==> src/rtl/cdc_pace_fifo.sv <==
// -----------------------------------------------------------------------------
// cdc_pace_fifo
//
// Source-domain feeder for the handshake bus synchronizer. Bursty single-cycle
// write events are absorbed into a small FIFO and re-emitted as single-cycle
// pulses. Consecutive pulses are spaced at least gap_i+1 cycles apart, so a
// synchronizer that has no backpressure never sees a pulse while a transfer is
// still in flight.
//
// Ports:
//   clk             source-domain clock, rising edge
//   reset_i         asynchronous, active-high reset
//   in_valid        push strobe, one event per high cycle
//   in_data         data sampled with in_valid
//   gap_i           minimum idle cycles between output pulses, sampled at pop
//   flush_i         synchronous flush: empties FIFO, cancels the gap count
//   clr_overflow_i  clears the sticky overflow flag
//   out_pulse       one-cycle event to the synchronizer's src_pulse
//   out_data        data to the synchronizer's src_data, held between pulses
//   level_o         FIFO occupancy, 0..2**pDEPTH_LOG2
//   full_o          level_o == depth
//   empty_o         level_o == 0
//   overflow_o      sticky: an event arrived while full and was dropped
// -----------------------------------------------------------------------------
module cdc_pace_fifo #(
   parameter int pDATA_WIDTH = 8,
   parameter int pDEPTH_LOG2 = 3
) (
   input  logic                   clk,
   input  logic                   reset_i,
   input  logic                   in_valid,
   input  logic [pDATA_WIDTH-1:0] in_data,
   input  logic [7:0]             gap_i,
   input  logic                   flush_i,
   input  logic                   clr_overflow_i,
   output logic                   out_pulse,
   output logic [pDATA_WIDTH-1:0] out_data,
   output logic [pDEPTH_LOG2:0]   level_o,
   output logic                   full_o,
   output logic                   empty_o,
   output logic                   overflow_o
);

   localparam int DEPTH = 2 ** pDEPTH_LOG2;
   localparam logic [pDEPTH_LOG2:0]   LEVEL_FULL = (pDEPTH_LOG2 + 1)'(DEPTH);
   localparam logic [pDEPTH_LOG2:0]   LEVEL_ONE  = (pDEPTH_LOG2 + 1)'(1);
   localparam logic [pDEPTH_LOG2-1:0] PTR_ONE    = pDEPTH_LOG2'(1);

   typedef enum logic {
      ST_IDLE,
      ST_WAIT
   } pace_state_t;

   pace_state_t            state;
   logic [7:0]             gap_cnt;
   logic [pDATA_WIDTH-1:0] mem [DEPTH];
   logic [pDEPTH_LOG2-1:0] wr_ptr;
   logic [pDEPTH_LOG2-1:0] rd_ptr;
   logic [pDEPTH_LOG2:0]   level_nxt;

   logic push;
   logic pop;
   logic drop;

   // full_o/empty_o are the registered flags, so a pop in the same cycle does
   // not make room for a push that arrives while full.
   assign push = in_valid & ~full_o & ~flush_i;
   assign drop = in_valid &  full_o & ~flush_i;
   assign pop  = (state == ST_IDLE) & ~empty_o & ~flush_i;

   always_comb begin
      // NOTE: every variable assigned here gets a default first, so no path
      // leaves it unassigned and no latch is inferred.
      level_nxt = level_o;
      if (flush_i) begin
         level_nxt = '0;
      end else if (push & ~pop) begin
         level_nxt = level_o + LEVEL_ONE;
      end else if (pop & ~push) begin
         level_nxt = level_o - LEVEL_ONE;
      end
   end

   // NOTE: the storage array has no reset; its contents are only ever read
   // behind a valid level count, so resetting it would buy nothing.
   always_ff @(posedge clk) begin
      if (push) begin
         mem[wr_ptr] <= in_data;
      end
   end

   // Pointers, occupancy and the derived flags.
   always_ff @(posedge clk or posedge reset_i) begin
      if (reset_i) begin
         // NOTE: sequential state is updated only with non-blocking
         // assignments so every register samples pre-edge values.
         wr_ptr  <= '0;
         rd_ptr  <= '0;
         level_o <= '0;
         full_o  <= 1'b0;
         empty_o <= 1'b1;
      end else begin
         if (flush_i) begin
            wr_ptr <= '0;
            rd_ptr <= '0;
         end else begin
            if (push) wr_ptr <= wr_ptr + PTR_ONE;
            if (pop)  rd_ptr <= rd_ptr + PTR_ONE;
         end
         level_o <= level_nxt;
         full_o  <= (level_nxt == LEVEL_FULL);
         empty_o <= (level_nxt == '0);
      end
   end

   // Sticky overflow; a drop in the same cycle as a clear wins. A flush
   // leaves the flag alone.
   always_ff @(posedge clk or posedge reset_i) begin
      if (reset_i) begin
         overflow_o <= 1'b0;
      end else if (drop) begin
         overflow_o <= 1'b1;
      end else if (clr_overflow_i) begin
         overflow_o <= 1'b0;
      end
   end

   // Pacer. A pop loads gap_cnt from gap_i; WAIT counts it down to zero before
   // the next pop is allowed, so pulses are at least gap_i+1 cycles apart.
   // gap_i is only looked at on the pop edge.
   always_ff @(posedge clk or posedge reset_i) begin
      if (reset_i) begin
         state     <= ST_IDLE;
         gap_cnt   <= '0;
         out_pulse <= 1'b0;
         out_data  <= '0;
      end else if (flush_i) begin
         state     <= ST_IDLE;
         gap_cnt   <= '0;
         out_pulse <= 1'b0;
      end else begin
         out_pulse <= 1'b0;
         case (state)
            ST_IDLE: begin
               if (pop) begin
                  out_pulse <= 1'b1;
                  out_data  <= mem[rd_ptr];
                  gap_cnt   <= gap_i;
                  state     <= (gap_i != 8'd0) ? ST_WAIT : ST_IDLE;
               end
            end
            ST_WAIT: begin
               gap_cnt <= gap_cnt - 8'd1;
               if (gap_cnt == 8'd1) begin
                  state <= ST_IDLE;
               end
            end
            default: begin
               state <= ST_IDLE;
            end
         endcase
      end
   end

endmodule

==> config.mk <==
export PLATFORM = asap7
export DESIGN_NAME = cdc_pace_fifo
export DESIGN_NICKNAME = d
export VERILOG_FILES = /design/src/rtl/cdc_pace_fifo.sv
export SDC_FILE = /design/constraint.sdc
export NUM_CORES = 1
export LEC_CHECK = 0
export BUFFER_PORTS_ARGS = -buffer_cell BUFx4_ASAP7_75t_R
export CAP_MARGIN = 5
export CORE_MARGIN = 1
export CORE_UTILIZATION = 35
export CORNER = BC
export DETAILED_ROUTE_END_ITERATION = 16
export MAX_ROUTING_LAYER = M5
export PLACE_DENSITY = 0.65
export SETUP_SLACK_MARGIN = 10.0
export SLEW_MARGIN = 15
export SYNTH_ARGS = -nofsm -noshare
export SYNTH_HDL_FRONTEND = slang
export SYNTH_SLANG_ARGS = --single-unit
export TNS_END_PERCENT = 20
==> constraint.sdc <==
# times in ps, capacitances in fF
create_clock -name clk -period 250 [get_ports clk]
set_input_delay 25 -clock clk [delete_from_list [all_inputs] [get_ports clk]]
set_output_delay 25 -clock clk [all_outputs]
set_load 1 [all_outputs]
==> results of run 1 <==
[power breakdown]
group          switching [uW]  leakage [uW]  internal (uW)
clock network             190       0.00104            113
logic                     370        0.0319            561
registers                 122        0.0120            752
[Yosys cell counts, types with 4 or more instances]
| cell | count | area [um2] |
|---|---|---|
| AND2x2 | 13 | 1.14 |
| AND3x1 | 11 | 0.962 |
| AO21x1 | 72 | 6.30 |
| BUFx2 | 25 | 1.82 |
| BUFx6f | 4 | 0.583 |
| DFFASRHQNx1 | 31 | 11.8 |
| DFFHQNx1 | 64 | 18.7 |
| INVx1 | 61 | 2.67 |
| NAND2x1 | 55 | 4.81 |
| NOR2x1 | 67 | 5.86 |
| OA211x2 | 29 | 3.38 |
| OA21x2 | 39 | 3.98 |
| OR3x1 | 10 | 0.875 |
| OR4x1 | 6 | 0.612 |
| XNOR2x2 | 12 | 1.92 |
[metrics by stage]
| stage | cell area, um2 | total power [uW] | setup WS [ps] | hold slack (ps) |
|---|---|---|---|---|
| floorplan | 70.7 | 1670 | 47.5 | 28.6 |
| global placement | 75.4 | 1810 | 53.8 | 44.9 |
| detailed placement | 75.4 | 1820 | 50.8 | 44.8 |
| CTS | 77.7 | 2120 | 52.1 | 3.17 |
| global route | 77.7 | 2190 | 46.1 | 2.90 |
| finish | 77.7 | 2110 | 49.7 | 6.29 |
[final timing paths]
path	startpoint	end	slack, ps	cells after the start
worst max-delay path	rd_ptr[1]$_DFFE_PP0P_	out_data[6]$_DFFE_PP0P_	50	6
worst min-delay path	gap_i[4]	gap_cnt[4]$_DFFE_PP0P_	6	4
worst max register to register	rd_ptr[1]$_DFFE_PP0P_	out_data[6]$_DFFE_PP0P_	50	6
worst min register to register	mem[2][1]$_DFFE_PP_	mem[2][1]$_DFFE_PP_	45	2
max in group asynchronous	reset_i	out_data[4]$_DFFE_PP0P_	178	3
min in group asynchronous	reset_i	gap_cnt[7]$_DFFE_PP0P_	10	2
[kinds of logic after synthesis]
kind of cell,count (synthesis),share of synthesized area (%)
AO/OA/AOI/OAI,149,21.6
XOR/XNOR,15,3.47
buffers and inverters,97,8.97
flip-flops,95,43.8
other,1,0.0630
AND/OR/NAND/NOR,172,22.1
[worst max-delay path, stage by stage, from the launching register on]
cell,delay (ps)
DFFASRHQNx1,45
BUFx6f,28
NAND2x1,20
OA211x2,22
OR3x1,12
OA21x2,16
AO21x1,13
[final cells by class]
type / instances / area (um2) / share of cell area (%)
clock buffer: 11 / 1.15 / 1.48
clock inverter: 4 / 0.277 / 0.357
tie: 31 / 1.36 / 1.75
timing repair buffer: 62 / 6.02 / 7.75
tap: 102 / 2.97 / 3.83
sequential: 95 / 30.4 / 39.2
multi-input combinational: 336 / 32.7 / 42.1
inverter: 62 / 2.77 / 3.57
[layer usage]
layer  global-route usage [%]  vias up  share of wire, %
M1                          -     1841                 -
M7                          -        -                 0
M4                       1.85       26               5.4
M5                       1.89        0               2.4
M2                       14.6     2463                44
M3                       12.0      146                48
M6                          -        0                 0
[flip-flops by register name, summed over array words and instances, names as in the netlist, 3 cells and up]
signal,count
gap_cnt,8
level_o,4
mem,64
out_data,8
rd_ptr,3
wr_ptr,3
==> results.toml, run 1 <==
[status]
status = "finished clean"

[critical_path]
worstPathMaxFanout = 66
cp-start-kind = "flop"
crit_type = "reg2reg"
required_ps = 285
end_kind = "flop"
critPathArrivalTime_ps = 236

[floorplan]
die_area_um2 = 259
die_x_um = 16.1
pin_count = 37
start_util_pct = 35.9
rows = 51
die_h_um = 16.1
coreArea_um2 = 193

[yosys]
synth.avg_cell_area_um2 = 0.131
syn_area_um2 = 69.4
synth_cell_types = 31
ys_seq_elements = 95
ys_seq_area_share_pct = 43.8
ys.flop_type = "DFFHQNx1"
netlist_instances = 529
synth-async-reset-ratio_pct = 32.6
ys_warn_count = 1

[pwr]
peakVddDrop_v = 0.00627
power.density_nw_per_um2 = 27100
p_leak_uw = 0.0449

[place]
hpwlAfterDp_um = 896
gp_congestion = 0.634
numPortBuffers = 36
placed_cells = 677

[cells_and_area]
mostFrequentLayoutCells = "72 x AO21x1, 67 x NOR2x1, 64 x DFFHQNx1"
final_common_cell = "AO21x1"
fillers = 930
area_delta_synth_final_pct = 11.9
nets = 618
post-route-util_pct = 40.2
diodes = 0
instances_no_fill = 703
drive_gt1_share_pct = 30.1

[clocking]
numCtsBuffers = 9
ctsHtreeMaxLevel = 3
cts_resized = 0
clk_path_buf_depth = 2
cts_sinks = 95
tritoncts = "built"
ctsRootBufferMaster = "BUFx4"
cts.clk_slew.worst_paths_ps = 21
postCtsHoldBufs = 11
cts_setup_buffers = 0
clk_latency_ps = 49

[detailed_routing]
dr_wl_m4_um = 69
post_drt_wl_per_cell_um = 1.80
m3WireLength_um = 608
drc = 0
viasPerCell = 6.37
routed_wl_um = 1270
vias = 4476
firstDrtPassIters = 4
wl_m2_um = 558
antenna_left = 0
initialDrtViolationCount = 118

[grt]
grt_pass1_vias = 4224
grt.total_usage_pct = 8.07
grt_max_degree = 67
grt-ovfl-total = 0
grt_first_pass_wirelength_um = 2070

[job]
cap_violations = 0

[sta]
setup_viol = 0
fmaxAchievable_ghz = 4.99
layout_min_cycle_time_ps = 200
tns_ps = 0
grt_setup_unrepaired = "no"
fin_skew_ps = 3.54
worstMarginPinSlew_ps = 133
finalCritPeriodShare_pct = 80.1
hold_viol_final = 0
maxSlewHeadroom_pct = 58.5
finalMaxSlewViolations = 0

[min_path]
hold_path_class = "in2reg"
Note: power is estimated with default switching activity, not from simulation.
==> inputs of run 2 (changes only) <==
==> constraint.sdc (replaced) <==
# times in ps, capacitances in fF
create_clock -name clk -period 190 [get_ports clk]
set_input_delay 19 -clock clk [delete_from_list [all_inputs] [get_ports clk]]
set_output_delay 19 -clock clk [all_outputs]
set_load 1 [all_outputs]
==> results.toml, run 2 (synthesized netlist as in run 1, its figures left out) <==
[status]
status = "finished clean"

[sta]
worstMarginPinSlew_ps = 75.7
hold_viol_final = 0
grt_setup_unrepaired = "yes"
fmaxAchievable_ghz = 5.47
layout_min_cycle_time_ps = 183
tns_ps = 0
setup_viol = 0
maxSlewHeadroom_pct = 76.3
layout_setup_ws_ps = 7.31
finalMaxSlewViolations = 0
finalCritPeriodShare_pct = 96.2
fin_skew_ps = 3.12

[cells_and_area]
top_register = "mem"
diodes = 0
nets = 649
area_delta_synth_final_pct = 17.6
final_common_cell = "AO21x1"
post-route-util_pct = 42.2
mostFrequentLayoutCells = "72 x AO21x1, 66 x NOR2x1, 64 x DFFHQNx1"
drive_gt1_share_pct = 34.6
top_regs = "mem x64, gap_cnt x8, out_data x8"
largest_register_ffs = 64
stdcell_area_um2 = 81.6

[place]
gp_congestion = 0.616
hpwlAfterDp_um = 903
pre_cts_ws_ps = 4.81
numPortBuffers = 36
postPlaceCellArea_um2 = 77.9

[grt]
grtUsagem4_pct = 1.30
grt_pass1_vias = 4442
grt-ovfl-total = 0
grt_max_degree = 21
grt.total_usage_pct = 7.93
globalRoutem3Util_pct = 11.9
grt.m2_usage_pct = 14.7
busiest_layer = "M2"
grt_first_pass_wirelength_um = 2070

[critical_path]
crit_type = "reg2reg"
cpPeakStageDelay_ps = 57
rrSetupSlack_ps = 7
worstPathMaxFanout = 16
critPathArrivalTime_ps = 224
worstPathCellList = "INVx5 -> OR3x1 -> OR4x1 -> BUFx6f -> NAND2x1 -> OA21x2"
worstSetupStartpoint = "full_o$_DFF_PP0_"
required_ps = 232
reg2reg_from = "full_o$_DFF_PP0_"
ff2ff_path_depth = 6
end_kind = "flop"
cp-start-kind = "flop"
cp_slowest_cell = "DFFASRHQNx1"
r2r_end = "mem[5][0]$_DFFE_PP_"

[floorplan]
die_x_um = 16.1
start_util_pct = 35.9
coreArea_um2 = 193
rows = 51
pin_count = 37
die_h_um = 16.1
die_area_um2 = 259

[clocking]
ctsRootBufferMaster = "BUFx4"
ctsHtreeMaxLevel = 3
tritoncts = "built"
cts.clk_slew.worst_paths_ps = 22
cts_sinks = 95
clk_latency_ps = 50
numCtsBuffers = 9
clk_path_buf_depth = 2

[detailed_routing]
routed_wl_um = 1290
firstDrtPassIters = 2
viasPerCell = 6.34
post_drt_wl_per_cell_um = 1.75
vias = 4659
antenna_left = 0
initialDrtViolationCount = 139
drc = 0

[min_path]
hold_depth = 3
hold_end = "mem[4][5]$_DFFE_PP_"
min_from = "in_data[5]"
hold_path_class = "in2reg"

[pwr]
p_leak_uw = 0.0501
peakVddDrop_v = 0.00774
power.density_nw_per_um2 = 35800
finalPower_uw = 2920

[job]
cap_violations = 0
-- run 2: cell type report --
type,instances,area (um2)
inverters,62,2.78
clock buffers,11,1.33
tie cells,31,1.36
fillers,953,112
well taps,102,2.97
flip-flops and latches,95,30.4
multi-input cells,336,33.1
clock inverters,5,0.467
repair buffers,93,9.23
-- run 2: power breakdown --
part | switching [uW] | total (uW) | internal (uW) | leakage [uW]
logic | 519 | 1320 | 798 | 0.0366
registers | 149 | 1140 | 989 | 0.0120
clock network | 272 | 464 | 192 | 0.00142
total | 941 | 2920 | 1980 | 0.0501
-- run 2: routing by layer --
layer / wire length, um / up-vias / part of all wire [%]
M1: - / 1904 / -
M2: 571 / 2566 / 44
M3: 625 / 164 / 49
M4: 64 / 25 / 5.0
M5: 24 / 0 / 1.9
M6: 0 / 0 / 0
M7: 0 / - / 0
-- run 2: timing repair --
action                                  in CTS  in global routing
endpoints found under the hold margin       77                  0
setup buffers                                3                  2
endpoints found under the setup margin       6                 59
pin swaps                                    1                  3
gates cloned                                 0                  1
gates resized for setup                      0                  6
hold buffers                                16                  0
-- run 2: how the worst max path moves through the flow --
stage | to | slack, ps
3_3_place_gp | full_o$_DFF_PP0_ | 6
5_1_grt | mem[5][2]$_DFFE_PP_ | 2
2_1_floorplan | mem[5][6]$_DFFE_PP_ | -12
4_1_cts | full_o$_DFF_PP0_ | 6
6_report | mem[5][0]$_DFFE_PP_ | 7
3_5_place_dp | full_o$_DFF_PP0_ | 5
-- run 2: stage by stage --
step                instances  hold slack, ps
finish                    735            3.55
global route              735            1.71
CTS                       732            2.24
global placement          697            40.9
floorplan                 559            22.6
detailed placement        697            41.5
-- run 2: critical path: cells and delay by family (launching register included) --
kind / cells / cell delay, ps
AND/OR/NAND/NOR: 3 / 68
flip-flops: 1 / 57
buffers and inverters: 2 / 25
AO/OA/AOI/OAI: 1 / 17
==> inputs of run 3 (changes only) <==
--- a/config.mk
+++ b/config.mk
@@ -5,6 +5,7 @@
 export SDC_FILE = /design/constraint.sdc
 export NUM_CORES = 1
 export LEC_CHECK = 0
+export ABC_AREA = 1
 export BUFFER_PORTS_ARGS = -buffer_cell BUFx4_ASAP7_75t_R
 export CAP_MARGIN = 5
 export CORE_MARGIN = 1
==> results.toml, run 3 <==
[critical_path]
path_buf_inv = 2
cp-start-kind = "flop"
cp_top_family = "simple AND/OR/NAND/NOR gates"
ff2ff_path_depth = 7
worstPathMaxFanout = 10
cp_slowest_cell = "DFFASRHQNx1"
end_kind = "flop"
reg2reg_from = "full_o$_DFF_PP0_"
worstPathCellList = "NAND3x2 -> BUFx6f -> NOR2x2 -> AND2x2 -> BUFx3 -> AND3x1 -> AO21x1"
r2r_end = "mem[3][6]$_DFFE_PP_"
cpPeakStageDelay_ps = 54
critPathArrivalTime_ps = 221
rrSetupSlack_ps = 11
required_ps = 232
crit_type = "reg2reg"

[pwr]
p_comb_share_pct = 45.1
p_leak_uw = 0.0496
power.density_nw_per_um2 = 35600
swShare_pct = 36.6
p_seq_share_pct = 38.7
p_int_uw = 1900
switchingPower_uw = 1100
pwr-share-clk_pct = 16.2
peakVddDrop_v = 0.00894

[sta]
maxSlewHeadroom_pct = 73.2
finalCritPeriodShare_pct = 94.3
tns_ps = 0
layout_min_cycle_time_ps = 179
worstMarginPinSlew_ps = 85.9
grt_setup_unrepaired = "yes"
layout_setup_ws_ps = 10.8
hold_slack_ps = 2.68
hold_viol_final = 0
setup_viol = 0
fin_skew_ps = 3.17
finalMaxSlewViolations = 0
fmaxAchievable_ghz = 5.58

[yosys]
synth_cell_types = 33
synth-async-reset-ratio_pct = 32.6
ys.flop_type = "DFFHQNx1"
synth.top_cell.area_share_pct = 26.0
ys_seq_area_share_pct = 42.4
synth_common_cells = "83 x AO21x1, 69 x INVx1, 64 x DFFHQNx1"
synth.avg_cell_area_um2 = 0.133
ys_seq_elements = 95
yosysMostFrequentCell = "AO21x1"
ys_warn_count = 1
synth.area.top_cells = "DFFHQNx1 26%, DFFASRHQNx1 16%, AO21x1 10%, NOR2x1 7.4%, NAND2x1 6.1%"
synth_top_cell_by_area = "DFFHQNx1"
netlist_instances = 537
syn_area_um2 = 71.7

[place]
numPortBuffers = 36
hpwlAfterDp_um = 974
postPlaceCellArea_um2 = 79.1
pre_cts_ws_ps = 3.85
gp_congestion = 0.590

[cells_and_area]
drive_gt1_share_pct = 27.2
nets = 670
area_delta_synth_final_pct = 17.5
mostFrequentLayoutCells = "83 x AO21x1, 69 x INVx1, 64 x DFFHQNx1"
diodes = 0
largest_register_ffs = 64
final_common_cell = "AO21x1"
stdcell_area_um2 = 84.2
top_regs = "mem x64, gap_cnt x8, out_data x8"
top_register = "mem"
post-route-util_pct = 42.1

[clocking]
cts.clk_slew.worst_paths_ps = 23
tritoncts = "built"
ctsHtreeMaxLevel = 3
numCtsBuffers = 9
ctsRootBufferMaster = "BUFx4"
cts_sinks = 95
clk_latency_ps = 50
clk_path_buf_depth = 2

[grt]
grt.total_usage_pct = 8.59
grt-ovfl-total = 0
grt_first_pass_wirelength_um = 2220
grt_max_degree = 21
grt_pass1_vias = 4543

[floorplan]
die_h_um = 16.3
pin_count = 37
die_x_um = 16.3
die_area_um2 = 266
rows = 52
coreArea_um2 = 200
start_util_pct = 35.8

[detailed_routing]
vias = 4770
maxUsedRoutingLayer = "M5"
wl_m2_um = 535
firstDrtPassIters = 4
routed_wl_um = 1370
dr_wl_m4_um = 104
post_drt_wl_per_cell_um = 1.81
viasPerCell = 6.29
m3WireLength_um = 683
antenna_left = 0
drc = 0
initialDrtViolationCount = 111

[min_path]
hold_depth = 3
hold_path_class = "in2reg"
min_from = "in_data[2]"
hold_end = "mem[1][2]$_DFFE_PP_"

[status]
status = "finished clean"

[job]
cap_violations = 0
==> run 3: changes by cell type in the layout (fill, tap and decap cells not counted), sizes merged, moves of 8 or more <==
cell	change
AOI21	+13
AND2	-9
OA21	-22
INV	+10
BUF	+8
OA211	-28
AO21	+22
OR3	-10
XNOR2	-12
OAI21	+29
==> run 3: power by group through the flow <==
stage	registers (uW)	logic (uW)	clock network, uW
2_1_floorplan	1190	1050	0
3_3_place_gp	1190	1290	0
3_5_place_dp	1200	1300	0
4_1_cts	1170	1320	496
5_1_grt	1170	1420	515
6_report	1160	1350	487
==> run 3: how the worst max path moves through the flow <==
stage                          from                     end  slack, ps  depth (start not counted)
2_1_floorplan      full_o$_DFF_PP0_   wr_ptr[2]$_DFFE_PP0P_          9                          7
3_3_place_gp       full_o$_DFF_PP0_        full_o$_DFF_PP0_          7                          8
3_5_place_dp       full_o$_DFF_PP0_       empty_o$_DFF_PP1_          4                          8
4_1_cts        level_o[3]$_DFF_PP0_              level_o[3]         10                          2
5_1_grt             state$_DFF_PP0_  gap_cnt[1]$_DFFE_PP0P_          7                          6
6_report           full_o$_DFF_PP0_     mem[3][6]$_DFFE_PP_         11                          7
==> run 3: what timing repair did <==
item,in CTS,in global routing
pin swaps,2,10
resized for setup,0,6
setup buffers,2,11
endpoints found under the setup margin,8,19
hold endpoints to repair,78,1
hold buffers,21,1
==> run 3: through the flow <==
stage          total power [uW]  instances
2_1_floorplan              2240        567
3_3_place_gp               2480        707
4_1_cts                    2990        746
6_report                   3000        758
3_5_place_dp               2500        707
5_1_grt                    3110        758
==> run 3: metal layers <==
metal | global-route usage (%) | up-vias
M1 | - | 1943
M2 | 15.0 | 2573
M3 | 13.5 | 211
M4 | 1.19 | 43
M5 | 2.37 | 0
M6 | - | 0
M7 | - | -
==> run 3: cell type report <==
cell class | count | area, um2
Clock inverter | 4 | 0.627
Timing Repair Buffer | 100 | 9.59
Multi-Input combinational cell | 338 | 34.3
Tie cell | 31 | 1.36
Fill cell | 1003 | 116
Inverter | 74 | 3.44
Sequential cell | 95 | 30.4
Tap cell | 104 | 3.03
Clock buffer | 12 | 1.46
==> run 3: worst register-to-register path, stage by stage (launching register included) <==
cell and delay, ps:
DFFASRHQNx1 54, NAND3x2 13, BUFx6f 18, NOR2x2 12
AND2x2 20, BUFx3 22, AND3x1 23, AO21x1 12
==> run 3: cell families after synthesis <==
logic type	share of synthesized area, %
other	0.0610
xor gates and xnor gates	1.57
buffers and inverters	9.83
DFF	42.4
and+or+nand+nor	21.8
AOI/OAI and AO/OA	24.3
